Note: the PDK is modified. The flow below ran on IHP SG13G2 with a modified .lib file, in which the cells' delays, pin capacitances and power were randomly rescaled. The results are therefore not those of the original IHP SG13G2. The other PDK files (.lef, .gds, wire RC) are unchanged.

### src/rtl/timer_count_core.sv
`default_nettype none
// +--------------------------------------------------------------------------+
// | timer_count_core : 8051-style TL/TH count stage (13/16/8-bit reload)     |
// | Revision 1.0                                                             |
// +--------------------------------------------------------------------------+
module timer_count_core #(
  parameter int unsigned EDGE_COUNT = 1,
  parameter logic [7:0]  TL_RST     = 8'h00,
  parameter logic [7:0]  TH_RST     = 8'h00
) (
  input  logic       clk,
  input  logic       rst_n,
  input  logic       cnt_in,
  input  logic [1:0] mode,
  input  logic       wr_tl,
  input  logic       wr_th,
  input  logic [7:0] wr_data,
  input  logic       tf_clr,
  output logic [7:0] tl,
  output logic [7:0] th,
  output logic       tf,
  output logic       ovf
);

  localparam logic [1:0] c_MODE_13   = 2'b00;
  localparam logic [1:0] c_MODE_16   = 2'b01;
  localparam logic [1:0] c_MODE_AR8  = 2'b10;
  localparam logic [1:0] c_MODE_HOLD = 2'b11;

  logic       r_cnt_q;
  logic [7:0] r_tl;
  logic [7:0] r_th;
  logic       r_tf;
  logic       r_ovf;

  logic       w_inc;
  logic       w_adv;
  logic       w_tl_carry;
  logic [7:0] w_tl_inc;
  logic       w_th_step;
  logic       w_ovf;
  logic [7:0] w_tl_nxt;
  logic [7:0] w_th_nxt;

  always_comb begin
    w_inc      = (EDGE_COUNT != 0) ? (cnt_in & ~r_cnt_q) : cnt_in;
    // A dual-byte write replaces the whole counter, so it suppresses counting.
    w_adv      = w_inc & (mode != c_MODE_HOLD) & ~(wr_tl & wr_th);
    w_tl_carry = 1'b0;
    w_tl_inc   = r_tl;
    case (mode)
      c_MODE_13: begin
        w_tl_carry = w_adv & (r_tl[4:0] == 5'h1F);
        w_tl_inc   = {r_tl[7:5], r_tl[4:0] + 5'd1};
      end
      c_MODE_16: begin
        w_tl_carry = w_adv & (r_tl == 8'hFF);
        w_tl_inc   = r_tl + 8'd1;
      end
      c_MODE_AR8: begin
        w_tl_carry = w_adv & (r_tl == 8'hFF);
        w_tl_inc   = w_tl_carry ? r_th : (r_tl + 8'd1);
      end
      default: begin
        w_tl_carry = 1'b0;
        w_tl_inc   = r_tl;
      end
    endcase

    // Carries crossing a software-written byte are dropped, and with them any overflow.
    w_th_step = w_tl_carry & ((mode == c_MODE_13) | (mode == c_MODE_16)) & ~wr_tl & ~wr_th;
    w_ovf     = (mode == c_MODE_AR8) ? (w_tl_carry & ~wr_tl)
                                     : (w_th_step & (r_th == 8'hFF));

    w_tl_nxt = wr_tl ? wr_data : (w_adv ? w_tl_inc : r_tl);
    w_th_nxt = wr_th ? wr_data : (w_th_step ? (r_th + 8'd1) : r_th);
  end

  always_ff @(posedge clk) begin
    if (!rst_n) begin
      r_cnt_q <= 1'b0;
      r_tl    <= TL_RST;
      r_th    <= TH_RST;
      r_tf    <= 1'b0;
      r_ovf   <= 1'b0;
    end else begin
      r_cnt_q <= cnt_in;
      r_tl    <= w_tl_nxt;
      r_th    <= w_th_nxt;
      r_ovf   <= w_ovf;
      if (w_ovf) begin
        r_tf <= 1'b1;
      end else if (tf_clr) begin
        r_tf <= 1'b0;
      end
    end
  end

  assign tl  = r_tl;
  assign th  = r_th;
  assign tf  = r_tf;
  assign ovf = r_ovf;

endmodule
`default_nettype wire

### config.mk
export PLATFORM = ihp-sg13g2
export DESIGN_NAME = timer_count_core
export DESIGN_NICKNAME = d
export VERILOG_FILES = /design/src/rtl/timer_count_core.sv
export SDC_FILE = /design/constraint.sdc
export NUM_CORES = 1
export LEC_CHECK = 0
export ABC_AREA = 0
export BUFFER_PORTS_ARGS = -buffer_cell sg13g2_buf_2
export CAP_MARGIN = 20
export CORE_ASPECT_RATIO = 0.8
export CORE_MARGIN = 20
export CORE_UTILIZATION = 45
export CTS_CLUSTER_DIAMETER = 50
export DETAILED_ROUTE_END_ITERATION = 16
export HOLD_SLACK_MARGIN = 0.1
export LIB_FILES = /design/modified/sg13g2_stdcell_typ_1p20V_25C.lib
export PLACE_DENSITY = 0.71
export SLEW_MARGIN = 20
export SYNTH_ARGS = -nofsm -noshare
export SYNTH_HDL_FRONTEND = slang
export SYNTH_SLANG_ARGS = --single-unit
### constraint.sdc
create_clock -name clk -period 0.8 [get_ports clk]
set_input_delay 0.04 -clock clk [delete_from_list [all_inputs] [get_ports clk]]
set_output_delay 0.04 -clock clk [all_outputs]
set_load 0.02 [all_outputs]
### ihp-sg13g2_excerpts/config.mk
# Excerpt of ihp-sg13g2/config.mk
# The design's config.mk overrides what is set with ?=.
export DONT_USE_CELLS += \
sg13g2_lgcp_1 \
sg13g2_sighold \
sg13g2_slgcp_1 \
sg13g2_dfrbp_2
export IO_PLACER_V ?= Metal2
export IO_PLACER_H ?= Metal3
export MIN_ROUTING_LAYER    ?= Metal2
export MAX_ROUTING_LAYER    ?= Metal5
### ihp-sg13g2_excerpts/tech.lef
# Excerpt of ihp-sg13g2/lef/sg13g2_tech.lef
LAYER Metal1
  TYPE ROUTING ;
  DIRECTION HORIZONTAL ;
  PITCH 0.42 ;
  WIDTH 0.16 ;
END Metal1
LAYER Metal2
  TYPE ROUTING ;
  DIRECTION VERTICAL ;
  PITCH 0.48 ;
  WIDTH 0.20 ;
END Metal2
LAYER Metal3
  TYPE ROUTING ;
  DIRECTION HORIZONTAL ;
  PITCH 0.42 ;
  WIDTH 0.20 ;
END Metal3
LAYER Metal4
  TYPE ROUTING ;
  DIRECTION VERTICAL ;
  PITCH 0.48 ;
  WIDTH 0.20 ;
END Metal4
LAYER Metal5
  TYPE ROUTING ;
  DIRECTION HORIZONTAL ;
  PITCH 0.42 ;
  WIDTH 0.20 ;
END Metal5
# Excerpt of ihp-sg13g2/lef/sg13g2_stdcell.lef
SITE CoreSite
  CLASS CORE ;
  SIZE 0.48 BY 3.78 ;
END CoreSite
### ihp-sg13g2_excerpts/setRC.tcl
# Excerpt of ihp-sg13g2/setRC.tcl
# Resistance in kohm and capacitance in pF, per um of wire. Final timing uses extracted values instead.
set_layer_rc -layer Metal2 -resistance 2.53519E-03 -capacitance 1.69121E-04
set_layer_rc -layer Metal3 -resistance 1.54329E-03 -capacitance 1.82832E-04
set_layer_rc -layer Metal4 -resistance 6.31424E-04 -capacitance 1.66454E-04
set_layer_rc -layer Metal5 -resistance 6.84051E-04 -capacitance 8.57431E-05
set_wire_rc -signal -resistance 2.07259E-03 -capacitance 1.73072E-04
set_wire_rc -clock -resistance 2.48603E-03 -capacitance 1.44812E-04
### ihp-sg13g2_excerpts/modified/cells.lib
/* Modified .lib (not the original IHP SG13G2 values) */
/* Excerpt of the modified library that the flow read. Cells: for some kinds of gate, the type with
   the most instances after synthesis of the first run. Some cells of the worst setup path after
   synthesis of the first run are included. Delay tables are given for some arcs of that path, cut
   to the rows and columns near its slews and loads. The other tables are samples, cut to their
   first index points. Everything else is left out. */
/* /design/modified/sg13g2_stdcell_typ_1p20V_25C.lib (modified) */
library (sg13g2_stdcell_typ_1p20V_25C) {
  delay_model : table_lookup;
  capacitive_load_unit (1,pf);
  leakage_power_unit : "1pW";
  time_unit : "1ns";
  voltage_unit : "1V";
  nom_voltage : 1.2;
  power_lut_template (POWER_7x7ds1) {
    variable_1 : input_transition_time;
    variable_2 : total_output_net_capacitance;
  }
  lu_table_template (TIMING_DELAY_7x7ds1) {
    variable_1 : input_net_transition;
    variable_2 : total_output_net_capacitance;
  }
  power_lut_template (passive_POWER_7x1ds1) {
    variable_1 : input_transition_time;
  }
  cell (sg13g2_a21oi_1) {
    area : 9.072;
    cell_leakage_power : 103.029;
    pin (Y) {
      direction : "output";
      function : "!((A1*A2)+B1)";
      timing () {
        related_pin : "A1";
        timing_sense : negative_unate;
        timing_type : combinational;
        cell_rise (TIMING_DELAY_7x7ds1) {
          index_1 ("0.0186, 0.0966, 0.174");
          index_2 ("0.001, 0.0234, 0.039");
          values ( \
            "0.0455029, 0.173342, 0.260674", \
            "0.0704684, 0.204827, 0.29257", \
            "0.0841345, 0.231298, 0.320158" \
          );
        }
      }
    }
    pin (A1) {
      direction : "input";
      capacitance : 0.00301392;
    }
    pin (A2) {
      direction : "input";
      capacitance : 0.00304949;
    }
    pin (B1) {
      direction : "input";
      capacitance : 0.00287829;
    }
  }
  cell (sg13g2_and4_1) {
    area : 14.5152;
    cell_leakage_power : 133.68;
    pin (X) {
      direction : "output";
      function : "(A*B*C*D)";
      timing () {
        related_pin : "D";
        timing_sense : positive_unate;
        timing_type : combinational;
        cell_rise (TIMING_DELAY_7x7ds1) {
          index_1 ("0.0186, 0.0966");
          index_2 ("0.001, 0.0234, 0.039");
          values ( \
            "0.104752, 0.166886, 0.201032", \
            "0.125714, 0.188136, 0.222186" \
          );
        }
      }
    }
    pin (A) {
      direction : "input";
      capacitance : 0.00156405;
    }
    pin (B) {
      direction : "input";
      capacitance : 0.00164722;
    }
    pin (C) {
      direction : "input";
      capacitance : 0.00164419;
    }
    pin (D) {
      direction : "input";
      capacitance : 0.00164944;
    }
  }
  cell (sg13g2_buf_1) {
    area : 7.2576;
    cell_leakage_power : 138.999;
    pin (X) {
      direction : "output";
      function : "A";
    }
    pin (A) {
      direction : "input";
      capacitance : 0.00226339;
    }
  }
  cell (sg13g2_buf_2) {
    area : 9.072;
    pin (X) {
      direction : "output";
      function : "A";
      timing () {
        related_pin : "A";
        timing_sense : positive_unate;
        timing_type : combinational;
        cell_rise (TIMING_DELAY_7x7ds1) {
          index_1 ("0.0186, 0.0966, 0.174");
          index_2 ("0.001, 0.0468");
          values ( \
            "0.0319589, 0.0719351", \
            "0.0532998, 0.0938921", \
            "0.0671078, 0.108545" \
          );
        }
      }
    }
    pin (A) {
      direction : "input";
      capacitance : 0.00261926;
    }
  }
  cell (sg13g2_dfrbpq_1) {
    area : 48.9888;
    cell_leakage_power : 382.887;
    pin (Q) {
      direction : "output";
      function : "IQ";
      timing () {
        related_pin : "CLK";
        timing_sense : non_unate;
        timing_type : rising_edge;
        cell_rise (TIMING_DELAY_7x7ds1) {
          index_1 ("0.0186, 0.0966");
          index_2 ("0.0234, 0.039");
          values ( \
            "0.163951, 0.196005", \
            "0.192179, 0.224319" \
          );
        }
      }
    }
    pin (CLK) {
      direction : "input";
      capacitance : 0.00191108;
      internal_power () {
        rise_power (passive_POWER_7x1ds1) {
          index_1 ("0.0186, 0.0966, 0.174");
          values ( \
            "0.0111573, 0.0107671, 0.0107938" \
          );
        }
      }
    }
    pin (D) {
      direction : "input";
      capacitance : 0.000979538;
    }
    pin (RESET_B) {
      direction : "input";
      capacitance : 0.0035098;
    }
    ff (IQ,IQN) {
      clear : "RESET_B'";
      clocked_on : "CLK";
      next_state : "D";
    }
  }
  cell (sg13g2_inv_1) {
    area : 5.4432;
    cell_leakage_power : 53.5527;
    pin (Y) {
      direction : "output";
      function : "!(A)";
      timing () {
        related_pin : "A";
        timing_sense : negative_unate;
        timing_type : combinational;
        cell_rise (TIMING_DELAY_7x7ds1) {
          index_1 ("0.0186, 0.0966, 0.174");
          index_2 ("0.001, 0.0234, 0.039");
          values ( \
            "0.0117219, 0.0483912, 0.0730381", \
            "0.022705, 0.072606, 0.0982349", \
            "0.0281918, 0.0917871, 0.120405" \
          );
        }
      }
    }
    pin (A) {
      direction : "input";
      capacitance : 0.00246601;
    }
  }
  cell (sg13g2_nand3_1) {
    area : 9.072;
    cell_leakage_power : 105.494;
    pin (Y) {
      direction : "output";
      function : "!(A*B*C)";
      timing () {
        related_pin : "C";
        timing_sense : negative_unate;
        timing_type : combinational;
        cell_rise (TIMING_DELAY_7x7ds1) {
          index_1 ("0.0186, 0.0966, 0.174");
          index_2 ("0.001, 0.0234");
          values ( \
            "0.0269925, 0.0824689", \
            "0.0531081, 0.120049", \
            "0.0681805, 0.15067" \
          );
        }
      }
      internal_power () {
        related_pin : "C";
        rise_power (POWER_7x7ds1) {
          index_1 ("0.0186, 0.0966");
          index_2 ("0.001, 0.0234, 0.039");
          values ( \
            "0.00204897, 0.00205935, 0.00202484", \
            "0.001864, 0.0019664, 0.00196134" \
          );
        }
      }
    }
    pin (A) {
      direction : "input";
      capacitance : 0.00273578;
    }
    pin (B) {
      direction : "input";
      capacitance : 0.00285902;
    }
    pin (C) {
      direction : "input";
      capacitance : 0.00283021;
    }
  }
  cell (sg13g2_nor2_1) {
    area : 7.2576;
    cell_leakage_power : 61.3634;
    pin (Y) {
      direction : "output";
      function : "!(A+B)";
      timing () {
        related_pin : "A";
        timing_sense : negative_unate;
        timing_type : combinational;
        cell_rise (TIMING_DELAY_7x7ds1) {
          index_1 ("0.0186, 0.0966, 0.174");
          index_2 ("0.001, 0.0234, 0.039");
          values ( \
            "0.0411089, 0.169459, 0.257442", \
            "0.0642984, 0.199959, 0.288239", \
            "0.0768986, 0.226572, 0.315977" \
          );
        }
      }
    }
    pin (A) {
      direction : "input";
      capacitance : 0.0022197;
    }
    pin (B) {
      direction : "input";
      capacitance : 0.00213091;
    }
  }
  cell (sg13g2_o21ai_1) {
    area : 9.072;
    cell_leakage_power : 193.759;
    pin (Y) {
      direction : "output";
      function : "!((A1+A2)*B1)";
      timing () {
        related_pin : "A1";
        timing_sense : negative_unate;
        timing_type : combinational;
        cell_rise (TIMING_DELAY_7x7ds1) {
          index_1 ("0.0186, 0.0966");
          index_2 ("0.001, 0.0234, 0.039");
          values ( \
            "0.0360944, 0.120759, 0.178731", \
            "0.0514881, 0.138257, 0.196383" \
          );
        }
      }
      internal_power () {
        related_pin : "B1";
        rise_power (POWER_7x7ds1) {
          index_1 ("0.0186, 0.0966");
          index_2 ("0.001, 0.0234");
          values ( \
            "0.0014327, 0.00186716", \
            "0.00130295, 0.00166749" \
          );
        }
      }
    }
    pin (A1) {
      direction : "input";
      capacitance : 0.00333783;
    }
    pin (A2) {
      direction : "input";
      capacitance : 0.00330719;
    }
    pin (B1) {
      direction : "input";
      capacitance : 0.00317753;
    }
  }
  cell (sg13g2_or2_1) {
    area : 9.072;
    cell_leakage_power : 87.3202;
    pin (X) {
      direction : "output";
      function : "(A+B)";
      timing () {
        related_pin : "A";
        timing_sense : positive_unate;
        timing_type : combinational;
        cell_rise (TIMING_DELAY_7x7ds1) {
          index_1 ("0.0186, 0.0966, 0.174");
          index_2 ("0.001, 0.0234, 0.039");
          values ( \
            "0.0535484, 0.116224, 0.157485", \
            "0.0888539, 0.152027, 0.193338", \
            "0.111622, 0.175621, 0.216894" \
          );
        }
      }
    }
    pin (A) {
      direction : "input";
      capacitance : 0.00180219;
    }
    pin (B) {
      direction : "input";
      capacitance : 0.0016769;
    }
  }
  cell (sg13g2_tiehi) {
    area : 7.2576;
    cell_leakage_power : 52.8402;
    pin (L_HI) {
      direction : "output";
      function : "1";
    }
  }
  cell (sg13g2_xnor2_1) {
    area : 14.5152;
    cell_leakage_power : 161.657;
    pin (Y) {
      direction : "output";
      function : "!(A^B)";
      timing () {
        related_pin : "A";
        timing_sense : non_unate;
        timing_type : combinational;
        cell_rise (TIMING_DELAY_7x7ds1) {
          index_1 ("0.0186, 0.0966");
          index_2 ("0.001, 0.0234");
          values ( \
            "0.0533082, 0.182687", \
            "0.080299, 0.214211" \
          );
        }
      }
    }
    pin (A) {
      direction : "input";
      capacitance : 0.00505961;
    }
    pin (B) {
      direction : "input";
      capacitance : 0.00457948;
    }
  }
}
(results with the modified .lib)
-- Word level (Yosys, flattened, before mapping)
Index checks and enable logic that the tools add are counted.
- bits in registers: 19
- input port bits: 16
- output and inout port bits: 18
- word-level logic and storage cells: 51
- add/sub/neg operators: 3
- equality and inequality tests: 7
- muxes and demuxes: 10
- bitwise operators: 16
- reduce and logical (&&, ||, !) cells: 9
- operators by type and width (cell ; count):
    $mux W8 ; 5
    $pmux W8 S3 ; 1
    $add A8 B1 Y8 const B ; 2
    $eq A8 B8 Y1 const B ; 2
    $and A1 B1 Y1 ; 11
    $reduce_bool A2 Y1 ; 3
    $add A5 B1 Y5 const B ; 1
    $eq A5 B5 Y1 const B ; 1
    $ne A2 B2 Y1 const B ; 2
    $not A1 Y1 ; 4
    $reduce_bool A4 Y1 ; 1
    $mux W1 ; 3
    $reduce_and A3 Y1 ; 1
    $reduce_bool A3 Y1 ; 1
    $eq A2 B1 Y1 const B ; 1
    $eq A2 B2 Y1 const B ; 1
    $logic_not A2 Y1 ; 1
    $pmux W1 S2 ; 1
    $reduce_and A2 Y1 ; 1
    $reduce_or A2 Y1 ; 1
    $or A1 B1 Y1 ; 1

-- Logic depth before layout (Yosys ltp)
Gate-level depths: netlist of the first run.
- word-level depth: 12
- mapped depth: 8
- depth with buffers taken out: 5

-- Least setup slack after synthesis of the first run
OpenSTA, ideal clock, no wires.
- path type: register -> register
- start point: register r_tl[3], in the netlist tl[3]
- end point: register r_th[3], in the netlist th[3]
- library setup time: 0.087 ns
- data arrival time: 0.757 ns
- required time: 0.713 ns
- setup slack: -0.044 ns
- stages on the path, launching flop included: 9
- buffers on the path: 3
- clock period less this slack: 0.844 ns
- path through: dfrbpq_1 -> and4_1 -> buf_2 -> and4_1 -> buf_2 -> and4_1 -> buf_8 -> nand3b_1 -> nand3_1
- longest elaborated chain between the ends: 7
- elaborated cells on any way between the ends: 9
- classes of those cells: eq/ne: 2; mux: 1; bitwise: 5; reduce/logical: 1
- RTL lines (element ; RTL line ; text):
    start, declared ; 31 ; logic [7:0] r_tl;
    start signal, assigned ; 88 ; r_tl <= w_tl_nxt;
    $eq A8 B8 Y1 or $eq A5 B5 Y1 (tied branches) ; 57, 61, 53 ;
    $and A1 B1 Y1, on equally long branches ; 57, 61, 53 ;
    $pmux W1 S2 * ; 51 ; case (mode)
    $and A1 B1 Y1 * (3 in a row) ; 71 ; w_th_step = w_tl_carry & ((mode == c_MODE_13) | (mode == c_MODE_16)) & ~wr_tl & ~wr_th;
    $reduce_bool A2 Y1 (no line) * ; n/a ;
    end signal, assigned ; 89 ; r_th <= w_th_nxt;
    end, declared ; 32 ; logic [7:0] r_th;
Mark *: on every way between the ends. The rest lies on a longest branch, timed or not.
A chain may end at the register's enable or synchronous reset.

-- Worst setup path in the final report of the first run
- start point: register r_tl[0], in the netlist tl[0]
- end point: register r_tl[1], in the netlist tl[1]
- longest elaborated chain between the ends: 6
- elaborated cells on any way between the ends: 8
- classes of those cells: add/sub: 2; eq/ne: 1; mux: 4; bitwise: 1
- RTL lines (element ; RTL line ; text):
    parallel branches: the longest is 3 deep, another holds $add A8 B1 Y8 ; n/a ;
    $pmux W8 S3 * ; 51 ;
    $mux W8 * (2 in a row) ; 75 ; w_tl_nxt = wr_tl ? wr_data : (w_adv ? w_tl_inc : r_tl);
Mark *: on every way between the ends. The select of a mux whose other input is x is not followed.

-- Cells and area after synthesis of the first run, for the excerpt's cell types
- instances and area (cell ; count ; total area (µm²)):
    o21ai_1 ; 22 ; 199.6
    dfrbpq_1 ; 19 ; 930.8
    nand3_1 ; 19 ; 172.4
    nor2_1 ; 13 ; 94.3
    a21oi_1 ; 10 ; 90.7
    inv_1 ; 7 ; 38.1
    and4_1 ; 6 ; 87.1
    buf_1 ; 5 ; 36.3
    xnor2_1 ; 2 ; 29.0
    buf_2 ; 2 ; 18.1
    or2_1 ; 2 ; 18.1
    tiehi ; 1 ; 7.3
    types not in the excerpt (16) ; 66 ; 662.0
    all cells ; 174 ; 2383.8

-- Cell delays on the worst setup path before layout of the first run
OpenSTA, ideal clock, no wires.
- path type: register -> register
- clock arrival at the launching flip-flop: 0.0000 ns
- arc by arc (cell ; arc ; edge in and out ; slew at the input (ns) ; load capacitance (pF) ; cell delay (ns)):
    dfrbpq_1 ; CLK->Q ; rise->rise ; 0.0000 ; 0.0295 ; 0.1698
    and4_1 ; D->X ; rise->rise ; 0.0945 ; 0.0027 ; 0.1298
    buf_2 ; A->X ; rise->rise ; 0.0291 ; 0.0127 ; 0.0451
    and4_1 ; B->X ; rise->rise ; 0.0217 ; 0.0027 ; 0.1012
    buf_2 ; A->X ; rise->rise ; 0.0291 ; 0.0178 ; 0.0495
    and4_1 ; C->X ; rise->rise ; 0.0273 ; 0.0087 ; 0.1256
    buf_8 ; A->X ; rise->rise ; 0.0459 ; 0.0218 ; 0.0440
    nand3b_1 ; B->Y ; rise->fall ; 0.0146 ; 0.0027 ; 0.0562
    nand3_1 ; C->Y ; fall->rise ; 0.0444 ; 0.0010 ; 0.0356
- data arrival time: 0.7568 ns
- required time: 0.7132 ns
- setup slack: -0.0436 ns

(results with the modified .lib)
==> flow_metrics.py, run 1 <==
metrics = {
    "sta": {
        "worst_pin_slew_ns": 0.1236,
        "timing.final.crit_period_ns": 0.7854,
        "slew_headroom": 0.9507,
        "period_share": 0.9817,
        "fin_skew_ns": 0.005728,
        "slew_violations": 0,
        "tns_ns": 0,
        "grt_setup_unrepaired": "yes",
        "drv_fanout": 0,
        "hold_violations": 0,
        "whs_ns": 0.1025,
        "max_freq_mhz": 1273,
        "finalSetupViolCount": 0,
    },
    "clock_network": {
        "htreeDepth": 2,
        "insertion_delay_ns": 0.10,
        "cts_num_sinks": 19,
        "cts_buffer_depth": 2,
        "tritoncts": "done",
        "cts-buffers-inserted": 5,
        "cts_root_buf": "buf_4",
        "path_clk_slew_ns": 0.02,
    },
    "route": {
        "dr.pass1.iters": 4,
        "routed_wl_um": 5806,
        "final_antenna_net_count": 0,
        "num_vias": 1556,
        "vias_per_cell": 5.894,
        "wl_per_cell_um": 21.99,
        "drtIter0Drc": 101,
        "route.metal3.wl_um": 2438,
        "drc": 0,
        "wl_metal2_um": 3098,
        "route.metal4.wl_um": 269,
    },
    "logic_synthesis": {
        "synth_flop_cell": "dfrbpq_1",
        "yosys.area.top_type_share": 0.3905,
        "avgSynthCellArea_um2": 13.70,
        "yosysWarningCount": 1,
        "synth_commonest_cells": "22 x o21ai_1, 19 x dfrbpq_1, 19 x nand3_1",
        "yosys.area.top_type": "dfrbpq_1",
        "yosysUniqueCellTypes": 28,
        "ys_ff_latch": 19,
        "synth_most_common_cell": "o21ai_1",
        "netlist_area_mm2": 0.002384,
        "yosysSeqAreaShare": 0.3905,
        "netlist_instances": 174,
        "ys_top_cells_by_area": "dfrbpq_1 39%, o21ai_1 8.4%, nand3_1 7.2%, nand2_1 4.9%, nor2_1 4.0%",
    },
    "run": {
        "cap_violations": 0,
    },
    "finish": {
        "antenna_cells": 0,
        "post-route-cell-area_mm2": 0.003195,
        "nFillCells": 263,
        "instances_no_fill": 264,
        "post-route-util": 0.6513,
        "area_delta_synth_final_pct": 34.02,
        "nets": 281,
        "drive_above_1_share": 0.1932,
    },
    "grt": {
        "grt_pass1_wl_um": 9482,
        "grt_max_degree": 9,
        "grtUsageTotal": 0.06641,
        "antenna_found_initial": 0,
        "grt_overflow": 0,
        "grt_pass1_vias": 1539,
    },
    "floorplanning": {
        "fp.dieH_um": 105.1,
        "num_io_pins": 34,
        "core_mm2": 0.004906,
        "taps": 0,
        "die-area_mm2": 0.01276,
        "die_x_um": 121.4,
        "rows": 16,
        "start_util": 0.4859,
    },
    "power": {
        "power_density_mw_per_mm2": 687.9,
        "p_leak_nw": 119.9,
        "vdd_drop_max_uv": 8585,
    },
    "placed_design": {
        "place_area_mm2": 0.002954,
        "portBuffers": 33,
        "dp_hpwl_um": 4708,
        "place.gp.congestion": 0.4781,
        "dp.cells": 246,
    },
    "run_status": {
        "status": "completed",
    },
    "critical_path": {
        "critPathArrivalTime_ns": 0.78,
        "endpoint_kind": "register",
        "path_max_fanout": 6,
        "cp.required_ns": 0.80,
        "critical_path_class": "reg2reg",
        "start_kind": "register",
    },
    "hold_path": {
        "hp-class": "in2reg",
    },
}
## worst paths after layout
check / startpoint / end / slack (ns) / cells after the start
min: rst_n / th[1] / 0.10 / 3
max: tl[0] / tl[1] / 0.01 / 6
max reg2reg: tl[0] / tl[1] / 0.01 / 6
min reg2reg: th[7] / th[7] / 0.24 / 2
## critical path: stages, from the launching register on
cell and delay, ns:
dfrbpq_2 0.13, and4_1 0.13, and4_1 0.12, buf_2 0.06
and2_2 0.08, a221oi_1 0.07, nor3_1 0.09
## cell usage in the layout (no fill, tap or decap)
cell type      Yosys  routed
xnor2_1            2       2
nor2_1            13      13
dfrbpq_1          19      15
dfrbpq_2           0       4
nand2_2            1       1
buf_1              5      31
and2_2             0       1
or2_1              2       2
a22oi_1            8       8
nand2b_1           8       8
nor2_2             1       1
and2_1             5       4
buf_4              0       5
nor3_1             4       4
nor2b_1            7       7
nand4_1            2       2
nand3b_1           2       2
dlygate4sd3_1      0       7
nand3_1           19      19
a21oi_1           10      10
o21ai_1           22      22
inv_1              7       7
and3_1             4       4
xor2_1             2       2
nor2b_2            1       1
a21o_1             1       1
and4_1             6       5
a221oi_1           3       3
tiehi              1      19
and4_2             0       1
nand2_1           16      16
buf_2              2      37
## sequential cells by signal (all words and copies together) (netlist names)
name,cells
th,8
ovf,1
r_cnt_q,1
tf,1
tl,8
## per-layer routing
layer   vias up  global-route usage  share of wire
Metal1      794                   -              -
Metal2      694              0.1746           0.53
Metal3       68             0.09994           0.42
Metal4        0                   0          0.046
Metal5        -                   0              0
## cells by family after synthesis
kind of cell,share of synthesized area
AOI/OAI and AO/OA,0.1818
xor gates and xnor gates,0.02436
buffers and inverters,0.04871
DFF,0.3905
other,0.003045
and+or+nand+nor,0.3516
## power by group
| part | switching (mW) | internal [mW] | total [mW] |
|---|---|---|---|
| Combinational | 0.200 | 0.155 | 0.355 |
| Sequential | 0.0219 | 1.38 | 1.40 |
| Clock | 0.188 | 0.256 | 0.444 |
| Total | 0.409 | 1.79 | 2.20 |
## area by class of cell
class	instances	area, um^2	share of cell area
Inverter	7	38.10	0.01193
Multi-Input combinational cell	139	1334	0.4174
Sequential cell	19	938.0	0.2936
Clock buffer	6	79.83	0.02499
Tie cell	19	137.9	0.04316
Timing Repair Buffer	74	667.7	0.2090
## metrics by stage
step	total power [mW]	setup WS, ns
global placement	1.731	0.01929
detailed placement	1.739	-0.009833
CTS	2.204	0.002034
finish	2.198	0.01461
global route	2.289	-0.02885
floorplan	1.584	-0.01297
## what timing repair did
action,CTS,global route
setup buffers,0,5
hold buffers,7,0
pin swaps,2,10
resized for setup,3,2
hold endpoints to repair,6,0
endpoints found under the setup margin,3,8
cloned,0,0
Power figures use the tool's default switching activity.
==> inputs of run 2 (changes only) <==
Settings changed: PLACE_DENSITY 0.71 to 0.69.
Clock period 0.8 ns to 1 ns, I/O delays scaled along.
(results with the modified .lib)
==> run 2 against run 1 <==
Effect of this change:
- first-iteration DRC count up 26%
- final area is 6.7% lower
- clock skew is 0.0025 ns lower
- setup slack improved by 0.078 ns
- wire length decreased by 4.9%
- non-clock buffer count decreased by 26
- via count decreased by 9.0%
- clock-buffer cell count did not move
- largest power group unchanged
==> flow_metrics.py, run 2 (synthesis results as in run 1) <==
metrics = {
    "finish": {
        "final_common_cell": "buf_2",
        "post-route-util": 0.6076,
        "drive_above_1_share": 0.1765,
        "nets": 255,
        "multi_input_area_mm2": 0.001330,
        "antenna_cells": 0,
        "post-route-cell-area_mm2": 0.002981,
        "nFillCells": 290,
        "area_delta_synth_final_pct": 25.04,
        "final_cell_mix": "34 x buf_2, 22 x o21ai_1, 19 x nand3_1, 19 x dfrbpq_1, 19 x tiehi",
        "regArea_um2": 930.8,
    },
    "run_status": {
        "status": "completed",
    },
    "critical_path": {
        "ff2ff_path_depth": 6,
        "critical_path_class": "in2reg",
        "r2r-end": "tl[2]",
        "path_max_fanout": 6,
        "r2r_start": "tl[2]",
        "endpoint_kind": "register",
        "cp.required_ns": 1.00,
        "r2r_slack_ns": 0.09,
        "critPathArrivalTime_ns": 0.91,
        "start_kind": "primary input",
    },
    "route": {
        "wl_metal2_um": 2897,
        "final_antenna_net_count": 0,
        "num_vias": 1416,
        "routed_wl_um": 5523,
        "dr.pass1.iters": 4,
        "route.metal4.wl_um": 239,
        "drc": 0,
        "vias_per_cell": 5.950,
        "drtIter0Drc": 127,
        "wl_per_cell_um": 23.21,
        "route.metal3.wl_um": 2354,
    },
    "hold_path": {
        "hold_path_end": "th[1]",
        "hold_path_depth": 3,
        "worstHoldStart": "rst_n",
        "hp-class": "in2reg",
    },
    "run": {
        "cap_violations": 0,
    },
    "clock_network": {
        "cts_buffer_depth": 2,
        "post_cts_resized": 0,
        "cts_num_sinks": 19,
        "insertion_delay_ns": 0.10,
        "cts-buffers-inserted": 5,
        "tritoncts": "done",
        "cts_root_buf": "buf_4",
        "path_clk_slew_ns": 0.02,
        "htreeDepth": 2,
    },
    "floorplanning": {
        "die_x_um": 121.4,
        "num_io_pins": 34,
        "rows": 16,
        "fp.dieH_um": 105.1,
        "taps": 0,
        "core_mm2": 0.004906,
        "start_util": 0.4859,
        "die-area_mm2": 0.01276,
    },
    "sta": {
        "slew_violations": 0,
        "finalSetupViolCount": 0,
        "grt_setup_unrepaired": "no",
        "worst_pin_slew_ns": 0.1522,
        "timing.final.crit_period_ns": 0.9074,
        "max_freq_mhz": 1102,
        "drv_fanout": 0,
        "tns_ns": 0,
        "fin_skew_ns": 0.003247,
        "period_share": 0.9074,
        "slew_headroom": 0.9393,
        "hold_violations": 0,
    },
    "placed_design": {
        "dp_hpwl_um": 4471,
        "place.gp.congestion": 0.4719,
        "portBuffers": 33,
        "place_area_mm2": 0.002803,
    },
    "grt": {
        "grt_max_degree": 9,
        "grt_pass1_vias": 1442,
        "grt_overflow": 0,
        "antenna_found_initial": 0,
        "grt_pass1_wl_um": 8798,
        "grtUsageTotal": 0.06217,
    },
    "power": {
        "p_leak_nw": 123.1,
        "power_density_mw_per_mm2": 583.2,
        "vdd_drop_max_uv": 3953,
    },
}
## run 2: cell count changes in the layout (fill, tap and decap cells not counted), sizes merged
cell	previous run	this run
dlygate4sd3	7	6
buf	73	48
## run 2: through the flow
step / power, mW / hold WS, ns / std cells / worst slack (ns)
floorplan: 1.263 / 0.1126 / 192 / 0.1564
global placement: 1.367 / 0.1506 / 226 / 0.1495
finish: 1.739 / 0.1120 / 238 / 0.09261
CTS: 1.750 / 0.1093 / 238 / 0.1080
detailed placement: 1.371 / 0.1533 / 226 / 0.1232
global route: 1.816 / 0.1224 / 238 / 0.01803
## run 2: how the worst max path moves through the flow
| stage | startpoint | to |
|---|---|---|
| 3_3_place_gp | tl[0] | th[0] |
| 4_1_cts | tl[2] | th[0] |
| 3_5_place_dp | tl[2] | th[0] |
| 6_report | cnt_in | tl[2] |
| 2_1_floorplan | tl[3] | th[3] |
| 5_1_grt | tl[2] | th[0] |
## run 2: where the power goes
group	total (mW)	switching [mW]	internal, mW
sequential	1.13	0.0355	1.10
clock	0.357	0.152	0.205
combinational	0.248	0.137	0.111
## run 2: worst max-delay path: stages
cell           delay [ns]
dlygate4sd3_1        0.20
buf_2                0.04
nor2b_2              0.14
and4_1               0.14
buf_1                0.07
and2_1               0.09
a221oi_1             0.08
nor3_1               0.10
## run 2: routing by layer
metal	track usage	part of all wire	vias to the layer above
Metal3	0.1002	0.43	59
Metal1	-	-	742
Metal5	0	0.0056	-
Metal4	0	0.043	2
Metal2	0.1547	0.52	613
## run 2: layout make-up
class | instances | area share
Inverter | 7 | 0.01278
Multi-Input combinational cell | 139 | 0.4461
Clock buffer | 6 | 0.02678
Timing Repair Buffer | 48 | 0.1558
Sequential cell | 19 | 0.3122
Tie cell | 19 | 0.04626
## run 2: what timing repair did
action                    4_1_cts  5_1_grt
hold endpoints to repair        6        0
setup buffers                   0        0
hold buffers                    6        0
==> inputs of run 3 (changes only) <==
Settings changed: MAX_ROUTING_LAYER from default to Metal4.
(results with the modified .lib)
==> run 3 against run 2 <==
Effect of this change:
- final cell count did not move
- via count decreased by 1.1%
- global-route usage rose by 2.4 points
- final area unchanged
- clock skew hardly changed
- total power hardly changed
- critical endpoint is now th[0]
- largest cell class unchanged
==> flow_metrics.py, run 3 (synthesis results as in run 1) <==
metrics = {
    "run_status": {
        "status": "completed",
    },
    "critical_path": {
        "cpMostUsedCell": "and4_1",
        "r2r_slack_ns": 0.1,
        "path_max_fanout": 6,
        "critical_path_class": "reg2reg",
        "crit_path_cell_trace": "and4_1 -> and4_1 -> buf_1 -> nand2_2 -> xor2_1 -> a21oi_1",
        "ff2ff_path_depth": 6,
        "cp.required_ns": 1.01,
        "r2r_start": "tl[2]",
        "start_kind": "register",
        "crit_path_max_incr_delay_ns": 0.17,
        "slowest_stage": "and4_1",
        "endpoint_kind": "register",
        "critPathArrivalTime_ns": 0.91,
        "r2r-end": "th[0]",
    },
    "hold_path": {
        "hold_path_end": "th[1]",
        "hp-class": "in2reg",
        "worstHoldStart": "rst_n",
        "hold_path_depth": 3,
    },
    "placed_design": {
        "place.gp.congestion": 0.5794,
        "dp_hpwl_um": 4471,
        "portBuffers": 33,
        "place_ws_ns": 0.1232,
        "place_area_mm2": 0.002803,
        "dp.cells": 226,
    },
    "sta": {
        "slew_headroom": 0.9381,
        "tns_ns": 0,
        "period_share": 0.9026,
        "max_freq_mhz": 1108,
        "finalSetupViolCount": 0,
        "worst_pin_slew_ns": 0.1553,
        "fin_skew_ns": 0.003543,
        "hold_violations": 0,
        "grt_setup_unrepaired": "no",
        "drv_fanout": 0,
        "worst_slack_ns": 0.09743,
        "timing.final.crit_period_ns": 0.9026,
        "slew_violations": 0,
    },
    "finish": {
        "nets": 255,
        "instances_no_fill": 238,
        "drive_above_1_share": 0.1765,
        "post-route-util": 0.6076,
        "area_delta_synth_final_pct": 25.04,
        "final_cell_mix": "34 x buf_2, 22 x o21ai_1, 19 x nand3_1, 19 x dfrbpq_1, 19 x tiehi",
        "final_common_cell": "buf_2",
        "antenna_cells": 0,
        "post-route-cell-area_mm2": 0.002981,
    },
    "clock_network": {
        "cts-buffers-inserted": 5,
        "insertion_delay_ns": 0.10,
        "cts_buffer_depth": 2,
        "post_cts_resized": 0,
        "cts_setup_buffers": 0,
        "path_clk_slew_ns": 0.02,
        "cts_num_sinks": 19,
        "tritoncts": "done",
        "htreeDepth": 2,
        "cts_root_buf": "buf_4",
    },
    "route": {
        "num_vias": 1401,
        "final_antenna_net_count": 0,
        "route.metal4.wl_um": 185,
        "routed_wl_um": 5526,
        "vias_per_cell": 5.887,
        "dr.pass1.iters": 4,
        "drc": 0,
        "route.metal3.wl_um": 2419,
        "drtIter0Drc": 103,
        "wl_per_cell_um": 23.22,
        "wl_metal2_um": 2922,
        "top_layer": "Metal4",
    },
    "power": {
        "vdd_drop_max_uv": 3948,
        "power_density_mw_per_mm2": 583.1,
        "p_leak_nw": 123.1,
    },
    "grt": {
        "grt_max_degree": 9,
        "antenna_found_initial": 0,
        "grt_pass1_wl_um": 8820,
        "grtUsageTotal": 0.08628,
        "grt_overflow": 0,
        "grt_pass1_vias": 1447,
    },
    "floorplanning": {
        "die-area_mm2": 0.01276,
        "rows": 16,
        "core_mm2": 0.004906,
        "fp.dieH_um": 105.1,
        "die_x_um": 121.4,
        "taps": 0,
        "num_io_pins": 34,
        "start_util": 0.4859,
    },
    "run": {
        "cap_violations": 0,
    },
}
run 3: cell counts in the layout (fill, tap and decap cells not counted):
No cell type changed its count.
run 3: power by group:
part,internal (mW),switching (mW)
sequential,1.10,0.0362
combinational,0.111,0.137
clock,0.205,0.151
run 3: area by class of cell:
class,instances,area (um^2)
repair buffers,48,464.5
clock buffers,6,79.83
fillers,290,1925
tie cells,19,137.9
inverters,7,38.10
flip-flops and latches,19,930.8
multi-input cells,139,1330
run 3: stage by stage:
step | hold WS (ns) | total power [mW]
after floorplan | 0.1126 | 1.263
after global placement | 0.1506 | 1.367
after detailed placement | 0.1533 | 1.371
after CTS | 0.1093 | 1.750
after global routing | 0.1224 | 1.816
final | 0.1113 | 1.738
run 3: layer usage:
metal | vias to the layer above | global-route usage
Metal1 | 744 | -
Metal2 | 615 | 0.1544
Metal3 | 42 | 0.1002
Metal4 | 0 | 0
Metal5 | - | -
run 3: worst max path at each step:
stage | from | to | slack [ns] | depth (start not counted)
global placement | tl[0] | th[0] | 0.15 | 6
finish | tl[2] | th[0] | 0.1 | 6
detailed placement | tl[2] | th[0] | 0.12 | 6
CTS | tl[2] | th[0] | 0.11 | 6
floorplan | tl[3] | th[3] | 0.16 | 8
global route | tl[2] | th[0] | 0.02 | 6
run 3: what timing repair did:
action,CTS,global route
endpoints found under the setup margin,0,0
hold buffers,6,0
endpoints found under the hold margin,6,0
run 3: worst max-delay path, delay by kind of cell, from the launching register on:
kind	cells	cell delay, ns
and+or+nand+nor	3	0.39
DFF	1	0.16
xor gates and xnor gates	1	0.12
buffers and inverters	1	0.07
AOI/OAI and AO/OA	1	0.07
